$ cat config.mk
export PLATFORM = asap7
export DESIGN_NAME = pill_event_scheduler_flat
export DESIGN_NICKNAME = d
export VERILOG_FILES = /design/src/rtl/pill_event_scheduler_pkg.sv /design/src/rtl/pill_event_scheduler_if.sv /design/src/rtl/pill_event_scheduler_power_timer.sv /design/src/rtl/pill_event_scheduler.sv /design/src/flat_wrapper.sv
export SDC_FILE = /design/constraint.sdc
export NUM_CORES = 1
export LEC_CHECK = 0
export BUFFER_PORTS_ARGS = -buffer_cell BUFx2_ASAP7_75t_R
export CAP_MARGIN = 20
export CORE_MARGIN = 1
export CORE_UTILIZATION = 40
export CORNER = WC
export DETAILED_ROUTE_END_ITERATION = 7
export PLACE_DENSITY = 0.56
export SLEW_MARGIN = 0
export SYNTH_ARGS = -nofsm -noshare
export SYNTH_HDL_FRONTEND = slang
export SYNTH_SLANG_ARGS = --single-unit
$ cat constraint.sdc
# times in ps, capacitances in fF
create_clock -name CLOCK_50 -period 1345 [get_ports CLOCK_50]
set_input_delay 134.5 -clock CLOCK_50 [delete_from_list [all_inputs] [get_ports CLOCK_50]]
set_output_delay 134.5 -clock CLOCK_50 [all_outputs]
set_load 3 [all_outputs]
$ cat src/rtl/pill_event_scheduler_pkg.sv
// Shared definitions for the pill/power/ghost event scheduler:
// collision codes, point values, FSM state encoding and scoring helpers.
package pill_event_scheduler_pkg;

    localparam logic [3:0]  COL_PILL  = 4'b0010;
    localparam logic [3:0]  COL_POWER = 4'b0110;
    localparam logic [3:0]  COL_GHOST = 4'b0100;

    localparam logic [11:0] PTS_PILL  = 12'd10;
    localparam logic [11:0] PTS_POWER = 12'd50;
    localparam logic [11:0] PTS_GHOST = 12'd200;

    typedef enum logic [1:0] {
        ST_IDLE  = 2'd0,
        ST_ISSUE = 2'd1,
        ST_DONE  = 2'd2
    } state_t;

    // True for the three collision codes that represent a scoring event.
    function automatic logic col_valid(input logic [3:0] code);
        return (code == COL_PILL) || (code == COL_POWER) || (code == COL_GHOST);
    endfunction

    // Ghost value doubles with each ghost eaten in one power period: 200/400/800/1600.
    function automatic logic [11:0] ghost_points(input logic [1:0] chain);
        return PTS_GHOST << chain;
    endfunction

endpackage

$ cat src/rtl/pill_event_scheduler_if.sv
// Bundle of collision-detector inputs and scheduler outputs.
// master = collision/game side, slave = the scheduler.
interface pill_event_scheduler_if;

    logic [3:0]  collision_type;
    logic        level_restart;
    logic        pill_inc;
    logic        score_valid;
    logic [11:0] score_add;
    logic        power_active;
    logic        pacman_hit;
    logic [7:0]  pill_count;
    logic        level_done;
    logic        overflow;

    modport master (
        output collision_type, level_restart,
        input  pill_inc, score_valid, score_add, power_active,
               pacman_hit, pill_count, level_done, overflow
    );

    modport slave (
        input  collision_type, level_restart,
        output pill_inc, score_valid, score_add, power_active,
               pacman_hit, pill_count, level_done, overflow
    );

endinterface

$ cat src/rtl/pill_event_scheduler_power_timer.sv
// Power-mode down-counter plus ghost-chain counter. A pellet reloads the
// timer and restarts the chain; the chain also clears when the timer expires.
module power_timer
    import pill_event_scheduler_pkg::*;
#(
    parameter logic [23:0] POWER_CYCLES = 24'd10_000_000
) (
    input  logic       CLOCK_50,
    input  logic       reset_n,
    input  logic       clear,
    input  logic       load,
    input  logic       ghost_inc,
    output logic       power_active,
    output logic [1:0] chain
);

    logic [23:0] timer;

    // Timer counts down to zero; chain saturates at 3 and drops on expiry.
    always_ff @(posedge CLOCK_50 or negedge reset_n) begin
        if (!reset_n) begin
            timer <= '0;
            chain <= '0;
        end else if (clear) begin
            timer <= '0;
            chain <= '0;
        end else if (load) begin
            timer <= POWER_CYCLES;
            chain <= '0;
        end else begin
            if (timer != '0) begin
                timer <= timer - 24'd1;
            end
            if (timer == 24'd1) begin
                chain <= '0;
            end else if (ghost_inc && (chain != 2'd3)) begin
                chain <= chain + 2'd1;
            end
        end
    end

    assign power_active = (timer != '0);

endmodule

$ cat src/rtl/pill_event_scheduler.sv
// Turns edge-detected collision codes into one-cycle score/pill/hit pulses,
// tracks level progress and buffers one event that arrives mid-issue.
//
// state    | meaning
// ---------+-----------------------------------------------------------
// ST_IDLE  | waiting; issues the pending event first, else a new event
// ST_ISSUE | output pulses valid for this single cycle
// ST_DONE  | all pills eaten; events ignored until level_restart
module pill_event_scheduler
    import pill_event_scheduler_pkg::*;
#(
    parameter logic [7:0]  TOTAL_PILLS  = 8'd150,
    parameter logic [23:0] POWER_CYCLES = 24'd10_000_000
) (
    input  logic                         CLOCK_50,
    input  logic                         reset_n,
    pill_event_scheduler_if.slave        bus
);

    state_t      state;
    logic [3:0]  col_q;
    logic        is_event;
    logic        pend_v;
    logic [3:0]  pend_code;
    logic        issue_go;
    logic [3:0]  issue_code;
    logic        pt_load;
    logic        pt_ghost;
    logic        power_active;
    logic [1:0]  chain;

    logic        pill_inc;
    logic        score_valid;
    logic [11:0] score_add;
    logic        pacman_hit;
    logic [7:0]  pill_count;
    logic        level_done;
    logic        overflow;

    // A held code is one event: only a change to a valid code counts.
    assign is_event = col_valid(bus.collision_type) && (bus.collision_type != col_q);

    // Select what IDLE issues this edge; a pending event always goes first.
    always_comb begin
        issue_go   = 1'b0;
        issue_code = bus.collision_type;
        if ((state == ST_IDLE) && !bus.level_restart) begin
            if (pend_v) begin
                issue_go   = 1'b1;
                issue_code = pend_code;
            end else if (is_event) begin
                issue_go = 1'b1;
            end
        end
    end

    assign pt_load  = issue_go && (issue_code == COL_POWER);
    assign pt_ghost = issue_go && (issue_code == COL_GHOST) && power_active;

    power_timer #(
        .POWER_CYCLES (POWER_CYCLES)
    ) u_power_timer (
        .CLOCK_50     (CLOCK_50),
        .reset_n      (reset_n),
        .clear        (bus.level_restart),
        .load         (pt_load),
        .ghost_inc    (pt_ghost),
        .power_active (power_active),
        .chain        (chain)
    );

    // Scheduler FSM with registered pulse outputs, pending slot and level count.
    always_ff @(posedge CLOCK_50 or negedge reset_n) begin
        if (!reset_n) begin
            state       <= ST_IDLE;
            col_q       <= 4'b0000;
            pend_v      <= 1'b0;
            pend_code   <= 4'b0000;
            pill_inc    <= 1'b0;
            score_valid <= 1'b0;
            score_add   <= '0;
            pacman_hit  <= 1'b0;
            pill_count  <= '0;
            level_done  <= 1'b0;
            overflow    <= 1'b0;
        end else begin
            col_q       <= bus.collision_type;
            pill_inc    <= 1'b0;
            score_valid <= 1'b0;
            score_add   <= '0;
            pacman_hit  <= 1'b0;
            if (bus.level_restart) begin
                state      <= ST_IDLE;
                pend_v     <= 1'b0;
                pill_count <= '0;
                level_done <= 1'b0;
            end else begin
                case (state)
                    ST_IDLE: begin
                        if (issue_go) begin
                            state <= ST_ISSUE;
                            case (issue_code)
                                COL_PILL, COL_POWER: begin
                                    pill_inc    <= 1'b1;
                                    score_valid <= 1'b1;
                                    score_add   <= (issue_code == COL_PILL) ? PTS_PILL : PTS_POWER;
                                    if (pill_count < TOTAL_PILLS) begin
                                        pill_count <= pill_count + 8'd1;
                                    end
                                end
                                COL_GHOST: begin
                                    if (power_active) begin
                                        score_valid <= 1'b1;
                                        score_add   <= ghost_points(chain);
                                    end else begin
                                        pacman_hit <= 1'b1;
                                    end
                                end
                                default: ;
                            endcase
                        end
                        // The slot is being drained this edge, so a new event
                        // arriving now has nowhere to go.
                        if (pend_v) begin
                            pend_v <= 1'b0;
                            if (is_event) begin
                                overflow <= 1'b1;
                            end
                        end
                    end
                    ST_ISSUE: begin
                        if (is_event) begin
                            if (pend_v) begin
                                overflow <= 1'b1;
                            end else begin
                                pend_v    <= 1'b1;
                                pend_code <= bus.collision_type;
                            end
                        end
                        if (pill_count == TOTAL_PILLS) begin
                            state      <= ST_DONE;
                            level_done <= 1'b1;
                        end else begin
                            state <= ST_IDLE;
                        end
                    end
                    ST_DONE: begin
                        level_done <= 1'b1;
                    end
                    default: begin
                        state <= ST_IDLE;
                    end
                endcase
            end
        end
    end

    assign bus.pill_inc     = pill_inc;
    assign bus.score_valid  = score_valid;
    assign bus.score_add    = score_add;
    assign bus.power_active = power_active;
    assign bus.pacman_hit   = pacman_hit;
    assign bus.pill_count   = pill_count;
    assign bus.level_done   = level_done;
    assign bus.overflow     = overflow;

endmodule

$ cat src/flat_wrapper.sv
// flat-port wrapper written by rule: the top's interface ports become plain ports
module pill_event_scheduler_flat import pill_event_scheduler_pkg::*;
#(
    parameter logic [7:0]  TOTAL_PILLS  = 8'd150,
    parameter logic [23:0] POWER_CYCLES = 24'd10_000_000
)
  (CLOCK_50, reset_n, bus_collision_type, bus_level_restart, bus_pill_inc, bus_score_valid, bus_score_add, bus_power_active, bus_pacman_hit, bus_pill_count, bus_level_done, bus_overflow);
  pill_event_scheduler_if bus_i ();
  input  logic CLOCK_50;
  input  logic reset_n;
  input wire logic [$bits(bus_i.collision_type)-1:0] bus_collision_type;
  input wire logic [$bits(bus_i.level_restart)-1:0] bus_level_restart;
  output wire logic [$bits(bus_i.pill_inc)-1:0] bus_pill_inc;
  output wire logic [$bits(bus_i.score_valid)-1:0] bus_score_valid;
  output wire logic [$bits(bus_i.score_add)-1:0] bus_score_add;
  output wire logic [$bits(bus_i.power_active)-1:0] bus_power_active;
  output wire logic [$bits(bus_i.pacman_hit)-1:0] bus_pacman_hit;
  output wire logic [$bits(bus_i.pill_count)-1:0] bus_pill_count;
  output wire logic [$bits(bus_i.level_done)-1:0] bus_level_done;
  output wire logic [$bits(bus_i.overflow)-1:0] bus_overflow;
  assign bus_i.collision_type = bus_collision_type;
  assign bus_i.level_restart = bus_level_restart;
  assign bus_pill_inc = bus_i.pill_inc;
  assign bus_score_valid = bus_i.score_valid;
  assign bus_score_add = bus_i.score_add;
  assign bus_power_active = bus_i.power_active;
  assign bus_pacman_hit = bus_i.pacman_hit;
  assign bus_pill_count = bus_i.pill_count;
  assign bus_level_done = bus_i.level_done;
  assign bus_overflow = bus_i.overflow;
  pill_event_scheduler #(.TOTAL_PILLS(TOTAL_PILLS), .POWER_CYCLES(POWER_CYCLES)) u_core (.CLOCK_50(CLOCK_50), .reset_n(reset_n), .bus(bus_i));
endmodule
==> results of run 1 <==
## worst max-delay path by stage
stage,from,end,cells after the start
floorplan,bus_collision_type[2],u_core.bus.pill_count[4]$_DFFE_PN0P_,10
global placement,bus_level_restart,u_core.u_power_timer.timer[20]$_DFFE_PN0P_,7
detailed placement,bus_level_restart,u_core.u_power_timer.timer[9]$_DFFE_PN0P_,7
CTS,u_core.u_power_timer.timer[2]$_DFFE_PN0P_,bus_power_active,4
global route,u_core.u_power_timer.timer[2]$_DFFE_PN0P_,bus_power_active,4
finish,u_core.u_power_timer.timer[2]$_DFFE_PN0P_,bus_power_active,4
## power breakdown
part / leakage, uW / switching, uW / internal (uW)
logic: 0.414 / 35.6 / 39.8
registers: 0.113 / 7.30 / 37.3
clock network: 0.0337 / 13.7 / 20.3
## cells in the final DEF, fill, tap and decap left out
cell,synthesis,layout
BUFx2,7,32
XNOR2x2,14,14
NAND3x1,3,3
TIEHIx1,1,58
AND2x2,30,30
INVx1,31,31
AO31x2,4,4
INVx2,1,1
INVx6,1,1
TIELOx1,1,3
AO32x1,1,1
OR4x1,4,4
AOI21x1,12,12
BUFx3,8,1
AO21x1,12,12
XOR2x2,5,5
AND4x1,13,13
BUFx8,0,1
AND3x1,22,22
BUFx4,0,9
OA211x2,12,12
NOR2x1,13,13
INVx3,1,1
DFFASRHQNx1,58,58
OA21x2,17,17
NAND2x2,1,1
AOI221x1,1,1
OAI21x1,2,2
BUFx10,0,3
OR5x1,2,2
AND5x1,6,6
OR2x2,2,2
XNOR2x1,2,2
OR3x1,5,5
NAND2x1,4,4
AO21x2,4,4
AND5x2,2,2
## synth_stat cells, drive strengths merged
| library cell | number | area share, % |
|---|---|---|
| XNOR2 | 16 | 5.4 |
| XOR2 | 5 | 1.7 |
| BUF | 23 | 5.4 |
| OR4 | 4 | 0.86 |
| OR2 | 2 | 0.37 |
| NAND2 | 5 | 1.0 |
| OR3 | 5 | 0.92 |
| AND3 | 22 | 4.0 |
| AND5 | 8 | 2.7 |
| AND4 | 13 | 2.8 |
| AO21 | 16 | 3.1 |
| AOI21 | 12 | 2.9 |
| AND2 | 30 | 5.5 |
| NAND3 | 3 | 1.0 |
| OA21 | 17 | 3.6 |
| INV | 34 | 3.4 |
| TIELO | 1 | 0.092 |
| AO31 | 4 | 2.0 |
| AOI221 | 1 | 0.43 |
| OA211 | 12 | 2.9 |
| AO32 | 1 | 0.24 |
| OAI21 | 2 | 0.49 |
| DFFASRHQN | 58 | 46 |
| OR5 | 2 | 0.49 |
| TIEHI | 1 | 0.092 |
| NOR2 | 13 | 2.4 |
## cell families after synthesis
| group | share of synthesized area [%] |
|---|---|
| AO/OA/AOI/OAI | 15.7 |
| XOR/XNOR | 7.13 |
| buffers and inverters | 8.72 |
| other | 0.184 |
| AND/OR/NAND/NOR | 22.1 |
| flip-flops | 46.2 |
## through the flow
step / util (%) / total power [uW] / setup WS (ps) / instance area [um2] / instances
6_report: 46.2 / 154 / 639 / 54.1 / 472
5_1_grt: 46.2 / 160 / 615 / 54.1 / 472
4_1_cts: 46.2 / 155 / 637 / 54.1 / 472
3_5_place_dp: 44.5 / 121 / 724 / 52.2 / 456
3_3_place_gp: 44.5 / 121 / 731 / 52.2 / 456
2_1_floorplan: - / 114 / 839 / 50.2 / 369
## routing by layer
| metal | wire [um] | vias to the layer above |
|---|---|---|
| M3 | 399 | 114 |
| M2 | 333 | 1708 |
| M6 | 0 | 0 |
| M1 | - | 1144 |
| M5 | 17 | 0 |
| M7 | 0 | - |
| M4 | 61 | 24 |
## registers in the layout (all words and copies together) (netlist names)
register,cells
u_core.bus.pacman_hit,1
u_core.u_power_timer.timer,24
u_core.bus.level_done,1
u_core.bus.score_valid,1
u_core.bus.score_add,8
u_core.col_q,4
u_core.u_power_timer.chain,2
u_core.state,2
u_core.pend_code,4
u_core.bus.pill_count,8
u_core.bus.pill_inc,1
u_core.bus.overflow,1
u_core.pend_v,1
## cell type report
type / count / area [um2] / share of cell area (%)
sequential: 58 / 22.0 / 40.6
multi-input combinational: 193 / 21.4 / 39.5
tie: 61 / 2.67 / 4.93
tap: 80 / 2.33 / 4.31
timing repair buffer: 30 / 2.20 / 4.07
clock buffer: 16 / 1.92 / 3.56
inverter: 34 / 1.60 / 2.96
==> key figures, run 1 <==
Outcome
  • Status: completed

Critical path
  • Buffers and inverters on the worst path: 1
  • WS Path Type: register to primary output
  • CP Max Fanout: 19
  • Slowest stage delay, CP: 117 ps
  • Critical path's top delay family: simple AND/OR/NAND/NOR gates
  • Slowest cell on crit path: AND4x1
  • Origin of the critical flop-to-flop path: u_core.u_power_timer.timer[2]$_DFFE_PN0P_
  • CP cell instances: AND4x1 > AND4x1 > NAND3x1 > BUFx2
  • CP Data Arrival Time: ~570 ps
  • Most Frequent Cell on Critical Path: AND4x1
  • CP required: 1211 ps
  • Critical path endpoint category: primary output
  • R2r setup slk: slightly below 800 ps
  • R2R cell count: 6
  • R2R Path End: u_core.u_power_timer.timer[3]$_DFFE_PN0P_
  • Worst setup SP type: register

Layout
  • Nets: 394
  • N_diodes: 0
  • Layout overhead on the synthesized area: 13.6%
  • Layout cell share with drive strength beyond 1: 35.7%
  • Fillers: 625

Global route
  • Gr busiest metal: M2
  • M4 Use GR: under 10%
  • Routing usage on M3: 12.4%
  • M2 GRT Util: 13.7%
  • First-pass GRT wire length: 1320 um
  • Vias in the first global route: about 2800
  • Largest net degree at the start of global routing: 32
  • GRT Util Overall: under 10%
  • Remaining Overflow, GRT: 0

Synth
  • Distinct cells, synth: 37
  • Synth warn: 1
  • Seq cells post-synth: 58
  • Mean Syn Cell Area: around 0.15 um2
  • Mapped cell area: 47.6 um2
  • Cells after synthesis: 310
  • Part of the Yosys area used for sequential elements: 46.2%

Routing
  • Router iterations before antenna repair: 3
  • Via count: 2990
  • Final ANT Viol Nets: 0
  • Total Wirelength: 811 um
  • DR vias/cell: approximately 6.3
  • DRC: 0
  • Initial DRC count: 57
  • WL/cell: 1.72 um

STA
  • Max-slew headroom: around 30%
  • Fin crit period: 706 ps
  • Fin crit share: 52.5%
  • Setup_tns: 0 ps
  • Unrepaired setup endpoints after global routing: no
  • Final setup viols: 0
  • Slew Limit Fails: 0
  • Final Hold Vio Count: 0
  • Clock Skews: 5.44 ps
  • Worst hold slack: 54.8 ps
  • Fmax: 1.42 GHz
  • Worst slew pin tran: 224 ps

CTS
  • CTS Sinks: 58
  • Root Driver: BUFx4
  • Post_cts resized: 0
  • Clock Latency Late Sink: 90 ps
  • Post-CTS Hold Buffers: 0
  • Setup bufs post-CTS: 0
  • Clk slew on worst S/H paths: 28 ps
  • TritonCTS clock tree: built
  • CTS buffer count: 9
  • Htree depth: 3
  • Maximum clock insertion buffer count: 2

Hold path
  • Hold crit path type: primary input to register
  • Hold path startpoint: bus_collision_type[0]
  • Hold Crit Endpoint: u_core.col_q[0]$_DFF_PN0_
  • WHS Path Cells: 1

Power
  • Leakage power: 0.561 uW
  • PwrDens: 2850 mW/mm2
  • Peak VDD IR: 1800 uV

Run
  • Max-Cap Viols: 0

Floorplan
  • Core ar.: 117 um2
  • IO Count: 33
  • Die Ht: 12.9 um
  • Die area: approximately 170 um2
  • Die width: 12.9 um
  • Row count: 40
  • Starting density of the core: 40.6%

Placement
  • Port Buffer Count: 29
  • Placed wire-length estimate: between 500 and 600 um
  • GP Congestion: around 0.53
Note: power is estimated with default switching activity, not from simulation.
==> run 2, diff against run 1 <==
--- a/config.mk
+++ b/config.mk
@@ -5,6 +5,7 @@
 export SDC_FILE = /design/constraint.sdc
 export NUM_CORES = 1
 export LEC_CHECK = 0
+export ABC_AREA = 1
 export BUFFER_PORTS_ARGS = -buffer_cell BUFx2_ASAP7_75t_R
 export CAP_MARGIN = 20
 export CORE_MARGIN = 1
==> constraint.sdc (replaced) <==
# times in ps, capacitances in fF
create_clock -name CLOCK_50 -period 715 [get_ports CLOCK_50]
set_input_delay 71.5 -clock CLOCK_50 [delete_from_list [all_inputs] [get_ports CLOCK_50]]
set_output_delay 71.5 -clock CLOCK_50 [all_outputs]
set_load 3 [all_outputs]
==> run 2 against run 1 <==
Register-to-register slack got worse by 670 ps. Combinational power increased by 150%. Sequential power increased by 99%. Area after synthesis increased by 14%. Non-clock buffer count increased by 5. Final cell count increased by 19%. Flip-flop and latch count unchanged. Routed wire length increased by 11%. Clock skew decreased by 0.088 ps. Hold slack got worse by 49 ps. Critical path depth increased by 5. Core utilization increased by 1.1 points.
==> key figures, run 2 <==
STA
  • Final setup viols: 0 (unchanged)
  • Fin crit share: 84.6%
  • Fmax: between 1.5 and 2 GHz
  • Fin crit period: 605 ps
  • Max-slew headroom: 43.3% (+13 points)
  • Worst hold slack: 5.76 ps (-49.1 ps)
  • Worst slew pin tran: 181 ps (-42.8 ps)
  • Clock Skews: 5.35 ps (-0.0878 ps)
  • Slew Limit Fails: 0 (unchanged)
  • Unrepaired setup endpoints after global routing: no
  • Final Hold Vio Count: 0 (unchanged)
  • Setup_tns: 0 ps (unchanged)

CTS
  • Root Driver: BUFx4
  • Post_cts resized: 0 (unchanged)
  • Clk slew on worst S/H paths: 30 ps (+2 ps)
  • Htree depth: 3 (unchanged)
  • CTS Sinks: 58 (unchanged)
  • Clock Latency Late Sink: 89 ps (about the same)
  • TritonCTS clock tree: built
  • Maximum clock insertion buffer count: 2 (unchanged)
  • CTS buffer count: 9 (unchanged)

Floorplan
  • Die area: 187 um2 (+12%)
  • Die width: 13.7 um (+5.8%)
  • Core ar.: 132 um2 (+12%)
  • IO Count: 33 (unchanged)
  • Row count: 42 (+5.0%)
  • Starting density of the core: 41.3% (+0.68 points)
  • Die Ht: 13.7 um (+5.8%)

Layout
  • Layout cell share with drive strength beyond 1: 25.2% (-11 points)
  • Commonest non-fill, non-tap cells in the layout: 58 x DFFASRHQNx1, 58 x TIEHIx1, 53 x INVx1, 49 x NAND2x1, 37 x NOR2x1
  • Max reg flops: 24 (unchanged)
  • Layout overhead on the synthesized area: 14.4%
  • Biggest register: u_core.u_power_timer.timer
  • Layout Cells excl Fill: 564 (+19%)
  • Utilization after layout: 47.3% (+1.1 points)
  • Biggest regs: u_core.u_power_timer.timer (24), u_core.bus.pill_count (8), u_core.bus.score_add (8)
  • Nets: 482 (+22%)
  • N_diodes: 0 (unchanged)

Global route
  • GRT Util Overall: 6.47% (+0.17 points)
  • Largest net degree at the start of global routing: 37 (+16%)
  • Remaining Overflow, GRT: 0 (unchanged)
  • First-pass GRT wire length: 1490 um (+13%)
  • Vias in the first global route: 3204 (+14%)

Synth
  • Ranking of synthesized cells by area: DFFASRHQNx1 40%, NAND2x1 7.9%, OAI21x1 7.3%
  • Cells after synthesis: 382 (+23%)
  • Main synth FF type: DFFASRHQNx1
  • FFs w/ async S/R, synth: 100% (unchanged)
  • Part of the Yosys area used for sequential elements: 40.4% (-5.7 points)
  • Mean Syn Cell Area: 0.142 um2 (-7.3%)
  • Most frequent cell after synthesis: DFFASRHQNx1
  • Area leader, netlist: DFFASRHQNx1
  • Post-synth top cells: 58 x DFFASRHQNx1, 53 x INVx1, 49 x NAND2x1
  • Mapped cell area: 54.4 um2 (+14%)
  • Seq cells post-synth: 58 (unchanged)
  • Synth warn: 1 (unchanged)
  • Yosys top cell area share: 40.4% (-5.7 points)
  • Distinct cells, synth: 32 (-14%)

Routing
  • Wl on M2: 376 um (+13%)
  • WL M3: 441 um (+11%)
  • M4 WL: 54 um (-11%)
  • WL/cell: 1.60 um (-7.0%)
  • Initial DRC count: 30 (-47%)
  • DR vias/cell: 5.88 (-7.1%)
  • Final ANT Viol Nets: 0 (unchanged)
  • Via count: 3319 (+11%)
  • Total Wirelength: 901 um (+11%)
  • Router iterations before antenna repair: 4 (+1)
  • DRC: 0 (unchanged)

Power
  • PwrDens: 5410 mW/mm2 (+90%)
  • Leakage power: 0.617 uW (+10%)
  • Peak VDD IR: 1960 uV (+9.0%)

Placement
  • Placed wire-length estimate: 687 um (+17%)
  • GP Congestion: 0.545 (+3.8%)
  • Dpl cells: 544 (+19%)
  • Port Buffer Count: 29 (unchanged)

Critical path
  • WS Path Type: register to register
  • Critical path endpoint category: register
  • Worst setup SP type: register
  • Origin of the critical flop-to-flop path: u_core.pend_v$_DFFE_PN0P_
  • CP Max Fanout: 14 (-5)
  • CP required: 772 ps (-439 ps)
  • CP Data Arrival Time: 662 ps (+90 ps)
  • Setup crit start: u_core.pend_v$_DFFE_PN0P_

Hold path
  • Hold crit path type: primary input to async pin

Run
  • Max-Cap Viols: 0 (unchanged)

Outcome
  • Status: completed
run 2: cell count changes after synthesis, moves of 11 or more:
cell,delta
OA21x2,-11
NOR2x2,+13
INVx1,+22
NOR2x1,+24
AND2x2,-18
OAI21x1,+32
OA211x2,-11
NAND2x1,+45
AND3x1,-14
run 2: final timing paths:
check / endpoint / slack [ps] / depth (start not counted)
max in group asynchronous: u_core.u_power_timer.timer[8]$_DFFE_PN0P_ / 536 / 2
setup reg to reg: u_core.u_power_timer.timer[19]$_DFFE_PN0P_ / 110 / 9
hold / removal: u_core.u_power_timer.chain[1]$_DFFE_PN0P_ / 6 / 1
setup / recovery: u_core.u_power_timer.timer[19]$_DFFE_PN0P_ / 110 / 9
hold reg to reg: u_core.bus.pill_count[2]$_DFFE_PN0P_ / 91 / 1
min in group CLOCK_50: u_core.col_q[2]$_DFF_PN0_ / 22 / 2
run 2: cell families after synthesis:
| group | count (synthesis) | synth area share, % |
|---|---|---|
| AO/OA/AOI/OAI | 78 | 15.5 |
| XOR/XNOR | 26 | 7.77 |
| buffers and inverters | 70 | 8.01 |
| flip-flops | 58 | 40.4 |
| other | 2 | 0.161 |
| AND/OR/NAND/NOR | 148 | 28.1 |
run 2: final cells by class:
class                           count  area, um2
Tap cell                           84       2.45
Tie cell                           61       2.67
Clock buffer                       15       1.76
Sequential cell                    58       22.0
Clock inverter                      1     0.0729
Fill cell                         721       69.4
Timing Repair Buffer               35       2.57
Multi-Input combinational cell    252       28.0
Inverter                           58       2.77
run 2: worst max-delay path, stage by stage (launching register included):
cell         delay, ps
DFFASRHQNx1        159
NAND2x1             53
OAI21x1             36
OAI21x1             44
NAND2x2             23
NOR2x2              25
NAND2x2             40
NAND2x2            105
NOR2x2              58
NOR2x1              24
run 2: metal layers:
metal,global-route usage (%),vias to the layer above,part of all wire (%)
M1,-,1306,-
M2,14.6,1873,42
M3,12.5,112,49
M4,1.96,28,6.0
M5,2.71,0,3.2
M6,0,0,0
M7,0,-,0
run 2: through the flow:
step	power [uW]	cell area (um2)	worst slack, ps
5_1_grt	354	62.2	83.7
4_1_cts	340	62.2	107
3_3_place_gp	279	60.1	122
2_1_floorplan	260	57.0	263
3_5_place_dp	278	60.1	112
6_report	337	62.2	110
run 2: what timing repair did:
action	4_1_cts	5_1_grt
endpoints found under the hold margin	4	0
endpoints found under the setup margin	0	0
hold buffers	4	0
setup buffers	0	0
run 2: where the power goes:
part | switching, uW | internal [uW] | leakage (uW)
Combinational | 109 | 77.4 | 0.471
Clock | 26.6 | 34.8 | 0.0310
Sequential | 14.6 | 74.4 | 0.115
Total | 150 | 187 | 0.617
==> run 3, diff against run 2 <==
==> constraint.sdc (replaced) <==
# times in ps, capacitances in fF
create_clock -name CLOCK_50 -period 630 [get_ports CLOCK_50]
set_input_delay 63 -clock CLOCK_50 [delete_from_list [all_inputs] [get_ports CLOCK_50]]
set_output_delay 63 -clock CLOCK_50 [all_outputs]
set_load 3 [all_outputs]
==> run 3 against run 2 <==
Hold slack improved by 7.7 ps. Via count shrank 0.30%. Maximum frequency is 8.3% higher. Register-to-register slack got worse by 38 ps. Core utilization grew 0.30 points. Die area is the same. Clock skew is 0.52 ps higher. Setup slack worse by 38 ps. Total power increased by 15%. Sequential share of layout area is 0.22 points lower. First-iteration DRC count up 10%. Critical endpoint is now u_core.u_power_timer.timer[17]$_DFFE_PN0P_. Largest cell class unchanged.
==> key figures, run 3 (synthesized netlist as in run 2, its figures left out) <==
Critical path
  • R2R cell count: 10 (+1)
  • Buffers and inverters on the worst path: 2 (+2)
  • WS Path Type: register to register
  • CP required: 686 ps (-86 ps)
  • Setup crit start: u_core.pend_v$_DFFE_PN0P_
  • CP Data Arrival Time: 615 ps (-48 ps)
  • Critical path endpoint category: register
  • Worst setup SP type: register
  • CP cell instances: BUFx2 > NOR2x1 > NOR2x1 > OAI21x1 > NAND2x2 > NOR2x2 > NAND2x2 > NAND2x2 > BUFx3 > AOI21x1
  • Slowest cell on crit path: DFFASRHQNx1
  • R2r setup slk: 71 ps (-38 ps)
  • Most Frequent Cell on Critical Path: NAND2x2
  • Origin of the critical flop-to-flop path: u_core.pend_v$_DFFE_PN0P_
  • Critical path's top delay family: simple AND/OR/NAND/NOR gates
  • CP Max Fanout: 13 (-1)
  • R2R Path End: u_core.u_power_timer.timer[17]$_DFFE_PN0P_
  • Slowest stage delay, CP: 130 ps (-29 ps)

Layout
  • Commonest non-fill, non-tap cells in the layout: 58 x DFFASRHQNx1, 58 x TIEHIx1, 53 x INVx1, 49 x NAND2x1, 38 x BUFx2
  • Nets: 485 (+0.62%)
  • Biggest regs: u_core.u_power_timer.timer (24), u_core.bus.pill_count (8), u_core.bus.score_add (8)
  • Biggest register: u_core.u_power_timer.timer
  • N_diodes: 0 (unchanged)
  • Fillers: 714 (-0.97%)
  • Max reg flops: 24 (unchanged)
  • Layout overhead on the synthesized area: 15.1%
  • Layout cell share with drive strength beyond 1: 25.7% (+0.46 points)

STA
  • Worst slew pin tran: 196 ps (+14.6 ps)
  • Fmax: 1.79 GHz (+8.3%)
  • Unrepaired setup endpoints after global routing: no
  • Fin crit share: 88.7% (+4.0 points)
  • Final Hold Vio Count: 0 (unchanged)
  • Clock Skews: 5.87 ps (+0.515 ps)
  • Setup_tns: 0 ps (unchanged)
  • Final setup viols: 0 (unchanged)
  • Max-slew headroom: 38.7% (-4.6 points)
  • Fin crit period: 559 ps (-46.5 ps)
  • Slew Limit Fails: 0 (unchanged)
  • Worst hold slack: 13.4 ps (+7.68 ps)

CTS
  • TritonCTS clock tree: built
  • Clk slew on worst S/H paths: 29 ps (about the same)
  • Htree depth: 3 (unchanged)
  • CTS Sinks: 58 (unchanged)
  • Post_cts resized: 0 (unchanged)
  • Clock Latency Late Sink: 90 ps (about the same)
  • Root Driver: BUFx4
  • Maximum clock insertion buffer count: 2 (unchanged)
  • CTS buffer count: 9 (unchanged)
  • Setup bufs post-CTS: 0 (unchanged)

Routing
  • Final ANT Viol Nets: 0 (unchanged)
  • DRC: 0 (unchanged)
  • WL/cell: 1.56 um (-2.1%)
  • Initial DRC count: 33 (+10%)
  • Via count: 3309 (-0.30%)
  • DR vias/cell: 5.84 (-0.83%)
  • Total Wirelength: 887 um (-1.6%)
  • Router iterations before antenna repair: 2 (-2)

Floorplan
  • Die area: 187 um2 (unchanged)
  • IO Count: 33 (unchanged)
  • Row count: 42 (unchanged)
  • Starting density of the core: 41.3% (unchanged)
  • Die Ht: 13.7 um (unchanged)
  • Die width: 13.7 um (unchanged)
  • Core ar.: 132 um2 (unchanged)

Outcome
  • Status: completed

Hold path
  • Hold crit path type: primary input to register
  • WHS Path Cells: 2
  • Hold path startpoint: bus_collision_type[1]
  • Hold Crit Endpoint: u_core.col_q[1]$_DFF_PN0_

Power
  • Peak VDD IR: 2150 uV (+9.8%)
  • Leakage power: 0.625 uW (+1.3%)
  • PwrDens: 6190 mW/mm2 (+14%)

Placement
  • Placed wire-length estimate: 685 um (-0.39%)
  • GP Congestion: 0.525 (-3.8%)
  • Port Buffer Count: 29 (unchanged)

Global route
  • Remaining Overflow, GRT: 0 (unchanged)
  • First-pass GRT wire length: 1470 um (-1.7%)
  • GRT Util Overall: 6.44% (-0.023 points)
  • Largest net degree at the start of global routing: 41 (+11%)
  • Vias in the first global route: 3072 (-4.1%)

Run
  • Max-Cap Viols: 0 (unchanged)
-- run 3: changes by cell type in the layout (fill, tap and decap cells not counted) --
| cell | delta |
|---|---|
| BUFx2 | +2 |
| INVx3 | -1 |
| BUFx10 | +2 |
| BUFx8 | -1 |
| BUFx3 | +1 |
-- run 3: power breakdown --
| part | total [uW] | switching [uW] | internal [uW] |
|---|---|---|---|
| clock | 75.4 | 30.2 | 45.2 |
| sequential | 101 | 16.3 | 84.5 |
| combinational | 211 | 123 | 87.9 |
| total | 388 | 169 | 218 |
-- run 3: what timing repair did --
action,in CTS,in global routing
setup endpoints to repair,0,0
hold buffers,5,0
hold endpoints to repair,5,0
-- run 3: routing by layer --
metal | track usage [%] | vias to the layer above | wire [um]
M1 | - | 1316 | -
M2 | 14.5 | 1867 | 377
M3 | 12.1 | 97 | 423
M4 | 2.13 | 29 | 54
M5 | 3.00 | 0 | 31
M6 | 0 | 0 | 0
M7 | 0 | - | 0
-- run 3: worst max-delay path by stage --
stage,end,cells past startpoint
final,u_core.u_power_timer.timer[17]$_DFFE_PN0P_,10
after floorplan,u_core.u_power_timer.timer[12]$_DFFE_PN0P_,9
after detailed placement,u_core.u_power_timer.timer[5]$_DFFE_PN0P_,10
after global routing,u_core.u_power_timer.timer[5]$_DFFE_PN0P_,10
after CTS,u_core.u_power_timer.timer[17]$_DFFE_PN0P_,10
after global placement,u_core.u_power_timer.timer[5]$_DFFE_PN0P_,10
-- run 3: worst register-to-register path, delay by kind of cell (launching register included) --
kind / cells / stage delay [ps]
DFF: 1 / 130
and+or+nand+nor: 6 / 198
buffers and inverters: 2 / 133
AOI/OAI and AO/OA: 2 / 64
-- run 3: stage by stage --
stage	power, uW	utilization [%]	cells	setup WS (ps)	area, um2
4_1_cts	391	47.6	567	69.8	62.6
6_report	388	47.6	567	71.3	62.6
3_3_place_gp	316	45.8	546	82.4	60.3
2_1_floorplan	294	-	441	178	57.0
5_1_grt	406	47.6	567	44.9	62.6
3_5_place_dp	315	45.8	546	69.0	60.3
-- run 3: layout make-up --
| class | instances | area, um2 | area share (%) |
|---|---|---|---|
| clock buffers | 16 | 2.00 | 3.19 |
| inverters | 58 | 2.77 | 4.42 |
| multi-input cells | 252 | 28.0 | 44.6 |
| flip-flops and latches | 58 | 22.0 | 35.1 |
| well taps | 84 | 2.45 | 3.91 |
| tie cells | 61 | 2.67 | 4.26 |
| repair buffers | 38 | 2.80 | 4.47 |
